===== src/rtl/serial_sub8.sv =====
// Bit-serial subtractor: D = A - B, one bit per clock, LSB first.
// A single full-adder cell adds A to the inverted subtrahend with an
// initial carry of 1. Reports borrow (unsigned A < B) and signed overflow.
//
// Handshake: start is a request sampled only while idle (busy=0). Once it
// is taken, busy stays high for WIDTH+1 cycles. done pulses for one cycle
// on the last of them, and d/bo/v are valid from that cycle until the next
// done. Requests seen while busy are dropped, not queued.
module serial_sub8 #(
  parameter int WIDTH = 8
) (
  input  logic             clk,
  input  logic             rst,
  input  logic             start,
  input  logic [WIDTH-1:0] a,
  input  logic [WIDTH-1:0] b,
  output logic             busy,
  output logic             done,
  output logic [WIDTH-1:0] d,
  output logic             bo,
  output logic             v,
  output logic [1:0]       dbg_state
);

  localparam int CW = $clog2(WIDTH);
  localparam logic [CW-1:0] LAST = CW'(WIDTH - 1);

  typedef enum logic [1:0] {
    S_IDLE = 2'd0,
    S_RUN  = 2'd1,
    S_DONE = 2'd2
  } state_t;

  state_t           state;
  state_t           state_nxt;
  logic [WIDTH-1:0] sa;
  logic [WIDTH-1:0] sb;
  logic [WIDTH-1:0] res;
  logic             carry;
  logic [CW-1:0]    cnt;
  logic             a_msb;
  logic             b_msb;

  // One full-adder cell: minuend bit + inverted subtrahend bit + carry
  logic nb;
  logic sum_bit;
  logic carry_nxt;
  assign nb        = ~sb[0];
  assign sum_bit   = sa[0] ^ nb ^ carry;
  assign carry_nxt = (sa[0] & nb) | (sa[0] & carry) | (nb & carry);

  // State register
  always_ff @(posedge clk) begin
    if (rst) state <= S_IDLE;
    else     state <= state_nxt;
  end

  // Next-state logic: idle waits for start, run walks WIDTH bits, done lasts one cycle
  always_comb begin
    state_nxt = state;
    case (state)
      S_IDLE:  if (start) state_nxt = S_RUN;
      S_RUN:   if (cnt == LAST) state_nxt = S_DONE;
      S_DONE:  state_nxt = S_IDLE;
      default: state_nxt = S_IDLE;
    endcase
  end

  // Datapath: load operands on start, shift one bit per RUN cycle, publish on the last bit
  always_ff @(posedge clk) begin
    if (rst) begin
      sa    <= '0;
      sb    <= '0;
      res   <= '0;
      carry <= 1'b0;
      cnt   <= '0;
      a_msb <= 1'b0;
      b_msb <= 1'b0;
      d     <= '0;
      bo    <= 1'b0;
      v     <= 1'b0;
    end else begin
      case (state)
        S_IDLE: begin
          if (start) begin
            sa    <= a;
            sb    <= b;
            carry <= 1'b1;
            cnt   <= '0;
            a_msb <= a[WIDTH-1];
            b_msb <= b[WIDTH-1];
          end
        end
        S_RUN: begin
          sa    <= {1'b0, sa[WIDTH-1:1]};
          sb    <= {1'b0, sb[WIDTH-1:1]};
          res   <= {sum_bit, res[WIDTH-1:1]};
          carry <= carry_nxt;
          // Counter parks at the terminal count instead of wrapping
          if (cnt != LAST) cnt <= cnt + 1'b1;
          if (cnt == LAST) begin
            d  <= {sum_bit, res[WIDTH-1:1]};
            bo <= ~carry_nxt;
            // Overflow only when operand signs differ and the result sign follows b
            v  <= (a_msb != b_msb) && (sum_bit != a_msb);
          end
        end
        default: ;
      endcase
    end
  end

  assign busy      = (state != S_IDLE);
  assign done      = (state == S_DONE);
  assign dbg_state = state;

endmodule


===== config.mk =====
export PLATFORM = asap7
export DESIGN_NAME = serial_sub8
export DESIGN_NICKNAME = d
export VERILOG_FILES = /design/src/rtl/serial_sub8.sv
export SDC_FILE = /design/constraint.sdc
export NUM_CORES = 1
export LEC_CHECK = 0
export CAP_MARGIN = 20
export CORE_ASPECT_RATIO = 1.75
export CORE_MARGIN = 1
export CORE_UTILIZATION = 55
export CORNER = BC
export DETAILED_ROUTE_END_ITERATION = 7
export DONT_BUFFER_PORTS = 1
export PLACE_DENSITY = 0.84
export SYNTH_ARGS = -nofsm -noshare
export SYNTH_HDL_FRONTEND = slang
export SYNTH_SLANG_ARGS = --single-unit

===== constraint.sdc =====
# times in ps, capacitances in fF
create_clock -name clk -period 160 [get_ports clk]
set_input_delay 24 -clock clk [delete_from_list [all_inputs] [get_ports clk]]
set_output_delay 24 -clock clk [all_outputs]
set_load 1 [all_outputs]

==> flow_summary.json, run 1 <==
{
  "status": "finished, violations left",
  "violations": "negative hold slack, negative setup slack",
  "ys_ff_latch": 41,
  "fin_cells": 283,
  "fp.dieH_um": 11.4,
  "utilization": 0.651,
  "nNetsFinal": 235,
  "critPathKind": "register to register",
  "syn_area_um2": 27.7,
  "finalSetupViolCount": 1,
  "drive_above_1_share": 0.391,
  "p_comb_frac": 0.175,
  "fmax_mhz": 5960,
  "grt_pass1_vias": 1795,
  "p_leak_uw": 0.0193,
  "fin_crit_sh": 1.05,
  "switchingPower_uw": 215,
  "power_uw": 788,
  "final_common_cell": "DFFHQNx1",
  "area_growth_pct": 14.0,
  "clk_latency_ps": 39,
  "cp_slowest_cell": "DFFHQNx1",
  "r2r_end": "v",
  "worstPathRequired_ps": 191,
  "max_cap_violations": 0,
  "rr_worst_depth": 6,
  "r2r_slack_ps": -8,
  "arrival_ps": 199,
  "setup_slack_ps": -7.87,
  "clkSinkCount": 41,
  "clkPwrFrac": 0.273,
  "clock_path_buffers": 2,
  "yosys_warnings": 1,
  "track_usage": 0.0744,
  "hold_violations": 19,
  "io-pin-count": 33,
  "syn_nets": 216,
  "seq_area_um2": 12.0,
  "dr_total_vias": 1737,
  "clock_tree.root_cell": "BUFx2",
  "min_path_cells": 1,
  "worst-slew-pin-transition_ps": 86.0,
  "holdCritPathClass": "input port to register",
  "holdPathEnd": "cnt[0]",
  "cts_tree": "done",
  "drt_iter0_markers": 43,
  "swShare": 0.273,
  "die_area_um2": 83.9,
  "antenna_cells": 0,
  "grt-ovfl-total": 0,
  "routedWlPerCell_um": 1.70,
  "path_cells": "INVx2 > FAx1 > INVx1 > AND3x1 > OR3x1 > OA211x2",
  "avgSynthCellArea_um2": 0.141,
  "rows": 34,
  "yosysUniqueCellTypes": 26,
  "io_buffer_count": 0,
  "ant_nets": 0,
  "cts_buffers": 5,
  "p_per_area_nw_per_um2": 24900,
  "drc_errors": 0,
  "fin_skew_ps": 3.41,
  "dp.cells": 268,
  "detail_route.vias_per_cell": 6.14,
  "post-dp-hpwl_um": 365,
  "multi_input_area_um2": 13.2,
  "rsz0062_at_grt": "true",
  "htree_levels": 2,
  "critPathLaunchType": "register",
  "drt-pass1-iter-count": 3,
  "gp_congestion": 0.516,
  "mostFrequentLayoutCells": "DFFHQNx1 (41), NAND2x1 (34), OA211x2 (21)",
  "hp-start": "rst",
  "p_seq_frac": 0.551,
  "ir_drop_mv": 12.3,
  "grt_max_degree": 23,
  "r2r_start": "sa[0]",
  "internal-power_uw": 573,
  "slew_headroom": 0.731,
  "postSynthCellCount": 196,
  "worstPathMaxFanout": 2,
  "fin_crit_ps": 168,
  "cp-end-kind": "register",
  "synth-seq-area-share": 0.431,
  "grt_pass1_wl_um": 783,
  "core_um2": 48.6,
  "hold_slack_ps": -23.9,
  "postRouteWirelength_um": 480,
  "critPathMaxStageDelay_ps": 45,
  "slew_viol_final": 0,
  "fillers": 246,
  "start_util": 0.571,
  "clk_pin_slew_ps": 27,
  "die_x_um": 7.37
}
worst max-delay path: cells and delay by family (launching register included):
kind	cells	cell delay, ps
flip-flops	1	45
buffers and inverters	2	25
adder cells (fa/ha/maj)	1	39
AO/OA/AOI/OAI	1	19
AND/OR/NAND/NOR	2	31
worst max-delay path by stage:
stage               start  to  slack [ps]  cells after the start
floorplan           sa[0]   v          -4                      6
global route        sa[0]   v         -12                      6
detailed placement  sa[0]   v          -9                      6
finish              sa[0]   v          -8                      6
CTS                 sa[0]   v          -7                      6
global placement    sa[0]   v          -2                      6
cells in the mapped netlist:
| cell | number | area share |
|---|---|---|
| AO21x1 | 1 | 0.0032 |
| NAND2x2 | 1 | 0.0053 |
| AO32x1 | 1 | 0.0042 |
| OR5x1 | 1 | 0.0042 |
| NAND2x1 | 34 | 0.11 |
| OAI21x1 | 3 | 0.013 |
| INVx8 | 1 | 0.0053 |
| AOI221x1 | 12 | 0.088 |
| BUFx3 | 4 | 0.013 |
| AND3x1 | 4 | 0.013 |
| AOI21x1 | 2 | 0.0084 |
| DFFHQNx1 | 41 | 0.43 |
| BUFx2 | 7 | 0.018 |
| BUFx12f | 1 | 0.0095 |
| NOR3x1 | 1 | 0.0058 |
| INVx5 | 1 | 0.0037 |
| BUFx4f | 3 | 0.013 |
| OA211x2 | 21 | 0.088 |
| FAx1 | 1 | 0.0074 |
| OR4x1 | 1 | 0.0037 |
| OA21x2 | 20 | 0.074 |
| NOR2x1 | 6 | 0.019 |
| AND2x2 | 4 | 0.013 |
| INVx1 | 20 | 0.032 |
| OR3x1 | 4 | 0.013 |
| AOI211x1 | 1 | 0.0063 |
metal layers:
layer	global-route usage	routed length, um
M7	0	0
M6	0	0
M5	0.0277	21
M4	0.0317	38
M3	0.169	266
M2	0.129	154
sequential cells by signal, summed over array words and instances (netlist names), 2 cells and up:
name / count
sa: 8
sb: 8
dbg_state: 2
cnt: 3
res: 7
d: 8
logic make-up after synthesis:
family | synth area share
flip-flops | 0.431
AO/OA/AOI/OAI | 0.285
buffers and inverters | 0.0936
adder cells (fa/ha/maj) | 0.00736
AND/OR/NAND/NOR | 0.183
power groups by stage:
stage,logic [uW],clock network [uW],registers (uW)
3_3_place_gp,132,0,449
5_1_grt,144,226,436
2_1_floorplan,117,0,445
3_5_place_dp,134,0,449
4_1_cts,136,216,435
6_report,138,215,435
stage by stage:
stage | cell area (um^2) | setup slack (ps) | hold WS (ps) | setup TNS [ps]
finish | 31.6 | -7.87 | -23.9 | -7.87
global route | 31.6 | -12.3 | -26.3 | -24.3
CTS | 31.2 | -7.29 | -23.9 | -7.29
detailed placement | 30.2 | -8.73 | 20.6 | -11.6
global placement | 30.2 | -2.29 | 20.8 | -2.29
floorplan | 27.7 | -3.58 | 28.8 | -3.58
area by class of cell:
type / count / share of cell area
timing repair buffer: 27 / 0.0848
clock buffer: 6 / 0.0189
inverter: 22 / 0.0360
clock inverter: 1 / 0.00231
multi-input combinational: 118 / 0.417
sequential: 41 / 0.378
tap: 68 / 0.0627
what timing repair did:
action,4_1_cts,5_1_grt
hold endpoints to repair,20,20
setup buffers,2,2
pin swaps,0,3
endpoints found under the setup margin,2,17
hold buffers,2,2
resized for setup,0,3
(Power assumes the default switching activity.)
==> run 2: changes to the inputs <==
Settings changed: REMOVE_ABC_BUFFERS set to 1.
==> flow_summary.json, run 2 (synthesis gave the netlist of run 1 again) <==
{
  "slew_viol_final": 0,
  "start_util": 0.571,
  "drt_iter0_markers": 31,
  "postRouteWirelength_um": 500,
  "hold_slack_ps": -24.0,
  "fin_cells": 292,
  "htree_levels": 2,
  "m2_length_um": 161,
  "final_common_cell": "DFFHQNx1",
  "area_growth_pct": 19.0,
  "fin_setup_tns_ps": -7.05,
  "gp_congestion": 0.525,
  "clock_tree.root_cell": "BUFx2",
  "top_regs": "d x8, sa x8, sb x8",
  "worstPathMaxFanout": 2,
  "fp.dieH_um": 11.4,
  "die_x_um": 7.37,
  "finalSetupViolCount": 2,
  "post-dp-hpwl_um": 345,
  "fin_crit_ps": 164,
  "grt_pass1_vias": 1725,
  "cts_hold_buf": 2,
  "ir_drop_mv": 11.2,
  "m3RoutedLength_um": 271,
  "detail_route.vias_per_cell": 6.18,
  "p_per_area_nw_per_um2": 25000,
  "worstPathRequired_ps": 192,
  "rows": 34,
  "cts_tree": "done",
  "cts_buffers": 5,
  "grt_max_degree": 23,
  "rsz0062_at_grt": "true",
  "dr_total_vias": 1806,
  "mostFrequentLayoutCells": "DFFHQNx1 (40), NAND2x1 (35), OA211x2 (21)",
  "holdCritPathClass": "input port to register",
  "clk_latency_ps": 40,
  "fmax_mhz": 6110,
  "worst-slew-pin-transition_ps": 87.8,
  "drive_above_1_share": 0.411,
  "grt-ovfl-total": 0,
  "track_usage": 0.0739,
  "hold_violations": 19,
  "fin_skew_ps": 3.41,
  "antenna_cells": 0,
  "slew_headroom": 0.726,
  "drt-pass1-iter-count": 3,
  "io-pin-count": 33,
  "status": "finished, violations left",
  "dp.cells": 267,
  "arrival_ps": 196,
  "grt_pass1_wl_um": 774,
  "clk_pin_slew_ps": 27,
  "ant_nets": 0,
  "p_leak_uw": 0.0211,
  "setup_slack_ps": -3.60,
  "clock_path_buffers": 2,
  "io_buffer_count": 0,
  "critPathKind": "register to register",
  "m4_length_um": 49,
  "cp-end-kind": "register",
  "drc_errors": 0,
  "critPathLaunchType": "register",
  "clkSinkCount": 41,
  "die_area_um2": 83.9,
  "violations": "negative hold slack, negative setup slack",
  "nNetsFinal": 243,
  "routedWlPerCell_um": 1.71,
  "max_cap_violations": 0,
  "core_um2": 48.6,
  "fin_crit_sh": 1.02
}
## run 2: changes by cell type in the layout (fill, tap and decap cells not counted), sizes merged
cell   delta
INV       -1
BUF       +9
NAND2     +1
## run 2: final cells by class
type,count,area [um^2]
Clock buffer,8,0.831
Sequential cell,41,12.0
Tap cell,68,1.98
Inverter,22,1.12
Multi-Input combinational cell,119,13.4
Timing Repair Buffer,34,3.70
Fill cell,219,15.6
## run 2: final timing paths
path | from | to | slack [ps] | cells after the start
setup / recovery | sa[0] | v | -4 | 6
hold / removal | rst | sa[7] | -24 | 1
setup reg to reg | sa[0] | v | -4 | 6
hold reg to reg | sb[5] | sb[5] | 43 | 1
## run 2: repair_timing
| action | in CTS | in global routing |
|---|---|---|
| setup endpoints to repair | 3 | 20 |
| gates cloned | 0 | 4 |
| setup buffers | 8 | 4 |
| pin swaps | 5 | 2 |
| gates resized for setup | 7 | 9 |
| hold endpoints to repair | 20 | 19 |
## run 2: critical path: stages (launching register included)
cell      delay, ps
DFFHQNx1         42
INVx1            12
FAx1             39
INVx1            15
AND3x1           19
OR3x1            11
OA211x2          19
## run 2: per-layer routing
metal | GRT usage | vias to the layer above | part of all wire
M1 | - | 726 | -
M2 | 0.140 | 959 | 0.32
M3 | 0.157 | 100 | 0.54
M4 | 0.0363 | 21 | 0.098
M5 | 0.0247 | 0 | 0.034
M6 | 0 | 0 | 0
M7 | 0 | - | 0
## run 2: report_power, final
part / leakage [uW] / switching [uW] / total (uW) / internal, uW
clock: 0.000620 / 126 / 240 / 114
combinational: 0.0138 / 73.5 / 152 / 78.9
sequential: 0.00669 / 18.9 / 434 / 415
total: 0.0211 / 218 / 826 / 608
## run 2: through the flow
step	utilization	setup WS (ps)	power (uW)	instance area [um^2]
6_report	0.679	-3.60	826	33.0
5_1_grt	0.679	-9.71	848	33.0
4_1_cts	0.661	-3.22	820	32.1
3_5_place_dp	0.619	-8.26	579	30.0
3_3_place_gp	0.619	-6.01	576	30.0
2_1_floorplan	-	-32.8	549	26.3
==> run 3: changes to the inputs <==
Settings changed: ABC_AREA set to 1.
==> flow_summary.json, run 3 <==
{
  "antenna_cells": 0,
  "routedWlPerCell_um": 1.32,
  "fin_setup_tns_ps": 0,
  "worstPathMaxFanout": 5,
  "critPathLaunchType": "register",
  "postRouteWirelength_um": 426,
  "p_leak_uw": 0.0193,
  "yosys_warnings": 1,
  "core_um2": 51.0,
  "top_regs": "d x8, sa x8, sb x8",
  "worst-slew-pin-transition_ps": 139,
  "start_util": 0.566,
  "nNetsFinal": 271,
  "syn_area_um2": 28.9,
  "critPathKind": "register to register",
  "fp.dieH_um": 11.6,
  "power_uw": 806,
  "ant_nets": 0,
  "clk_pin_slew_ps": 27,
  "grt_pass1_wl_um": 751,
  "cp-end-kind": "register",
  "synth_commonest_cells": "DFFHQNx1 (41), AOI21x1 (37), NAND2x1 (23), AO21x1 (21), INVx1 (20)",
  "postPlaceCellArea_um2": 31.3,
  "postSynthCellCount": 217,
  "io-pin-count": 33,
  "multi_input_area_um2": 14.1,
  "r2r_slack_ps": 3,
  "fin_cells": 322,
  "fin_crit_sh": 0.984,
  "avgSynthCellArea_um2": 0.133,
  "synth.area.top_cells": "DFFHQNx1 (41%), AOI21x1 (15%), NAND2x1 (7.0%)",
  "yosys.area.top_type": "DFFHQNx1",
  "post-dp-hpwl_um": 317,
  "fillers": 262,
  "holdCritPathClass": "input port to register",
  "r2r_end": "sa[0]",
  "slew_viol_final": 0,
  "setup.worst_path.start": "dbg_state[1]",
  "dp.cells": 292,
  "htree_levels": 2,
  "yosys_most_used_dff": "DFFHQNx1",
  "mostFrequentLayoutCells": "DFFHQNx1 (39), AOI21x1 (37), BUFx2 (24)",
  "ys_ff_latch": 41,
  "drt_iter0_markers": 8,
  "yosysTopAreaCellShare": 0.414,
  "grt_pass1_vias": 1849,
  "clkSinkCount": 41,
  "clock_path_buffers": 2,
  "drt-pass1-iter-count": 2,
  "r2r_start": "dbg_state[1]",
  "yosysUniqueCellTypes": 23,
  "max_cap_violations": 0,
  "clk_latency_ps": 40,
  "grt-ovfl-total": 0,
  "hold_violations": 0,
  "area_growth_pct": 16.4,
  "ir_drop_mv": 9.55,
  "p_per_area_nw_per_um2": 23900,
  "drc_errors": 0,
  "detail_route.vias_per_cell": 5.73,
  "finalSetupViolCount": 0,
  "rsz0062_at_grt": "true",
  "clock_tree.root_cell": "BUFx2",
  "cts_tree": "done",
  "synth_most_common_cell": "DFFHQNx1",
  "synth-seq-area-share": 0.414,
  "io_buffer_count": 0,
  "fin_skew_ps": 3.65,
  "track_usage": 0.0640,
  "drive_above_1_share": 0.329,
  "dr_total_vias": 1845,
  "fin_crit_ps": 157,
  "crit_path_end": "sa[0]",
  "cts_buffers": 5,
  "setup_slack_ps": 2.64,
  "worstPathRequired_ps": 190,
  "final_common_cell": "DFFHQNx1",
  "fmax_mhz": 6350,
  "ys_async_sr_fraction": 0,
  "rows": 35,
  "grt_max_degree": 39,
  "seq_area_um2": 12.0,
  "die_x_um": 7.48,
  "rr_worst_depth": 6,
  "stdcell_area_um2": 33.7,
  "slew_headroom": 0.565,
  "die_area_um2": 86.7,
  "place_ws_ps": -4.31,
  "arrival_ps": 188,
  "gp_congestion": 0.497,
  "status": "finished, final reports clean"
}
## run 3: cell types whose count changed in the layout (fill, tap and decap cells not counted), moves of 5 or more
cell / previous run / this run
AO21x1: 1 / 21
OAI21x1: 3 / 11
OR3x1: 4 / 9
AOI21x1: 2 / 37
BUFx2: 7 / 24
NAND2x1: 35 / 23
AOI221x1: 12 / 0
OA211x2: 21 / 0
## run 3: stage by stage
stage,hold slack (ps),utilization
global route,0.764,0.659
floorplan,18.7,-
finish,2.22,0.659
global placement,21.5,0.613
detailed placement,22.2,0.613
CTS,1.58,0.653
## run 3: cell type report
| class | instances | area share |
|---|---|---|
| Sequential cell | 41 | 0.356 |
| Clock inverter | 1 | 0.00217 |
| Tap cell | 70 | 0.0607 |
| Clock buffer | 7 | 0.0165 |
| Timing Repair Buffer | 41 | 0.109 |
| Multi-Input combinational cell | 138 | 0.420 |
| Inverter | 24 | 0.0351 |
## run 3: timing repair
item / CTS / global route
hold endpoints to repair: 38 / 0
gates resized for setup: 1 / 4
hold buffers: 18 / 0
setup buffers: 1 / 2
pin swaps: 1 / 5
endpoints found under the setup margin: 2 / 11
gates cloned: 0 / 1
## run 3: kinds of logic (layout without fill, tap and decap cells)
group / count (synthesis) / count (layout) / synth area share
XOR/XNOR: 1 / 1 / 0.00555
flip-flops: 41 / 41 / 0.414
AO/OA/AOI/OAI: 89 / 89 / 0.328
buffers and inverters: 38 / 73 / 0.0969
adder cells (fa/ha/maj): 1 / 1 / 0.00706
AND/OR/NAND/NOR: 47 / 47 / 0.149
## run 3: layer usage
metal	vias to the layer above	global-route usage	wire length, um
M5	0	0.0258	17
M6	0	0	0
M4	23	0.0229	26
M1	777	-	-
M2	979	0.122	149
M3	66	0.139	233
M7	-	0	0
## run 3: worst min path at each step
stage / from / endpoint / cells past startpoint
detailed placement: rst / d[0] / 1
floorplan: rst / a_msb / 1
global route: a[7] / a_msb / 3
global placement: rst / d[0] / 1
finish: b[7] / sb[7] / 3
CTS: a[7] / a_msb / 3
## run 3: critical path, stage by stage, from the launching register on
cell	delay, ps
DFFHQNx2	52
BUFx3	18
INVx4	5
AO21x2	24
BUFx3	19
AO21x1	18
AOI21x1	10
## run 3: power breakdown
group          switching [uW]  internal (uW)
combinational            93.3           86.9
clock                     125           68.7
sequential               17.2            415
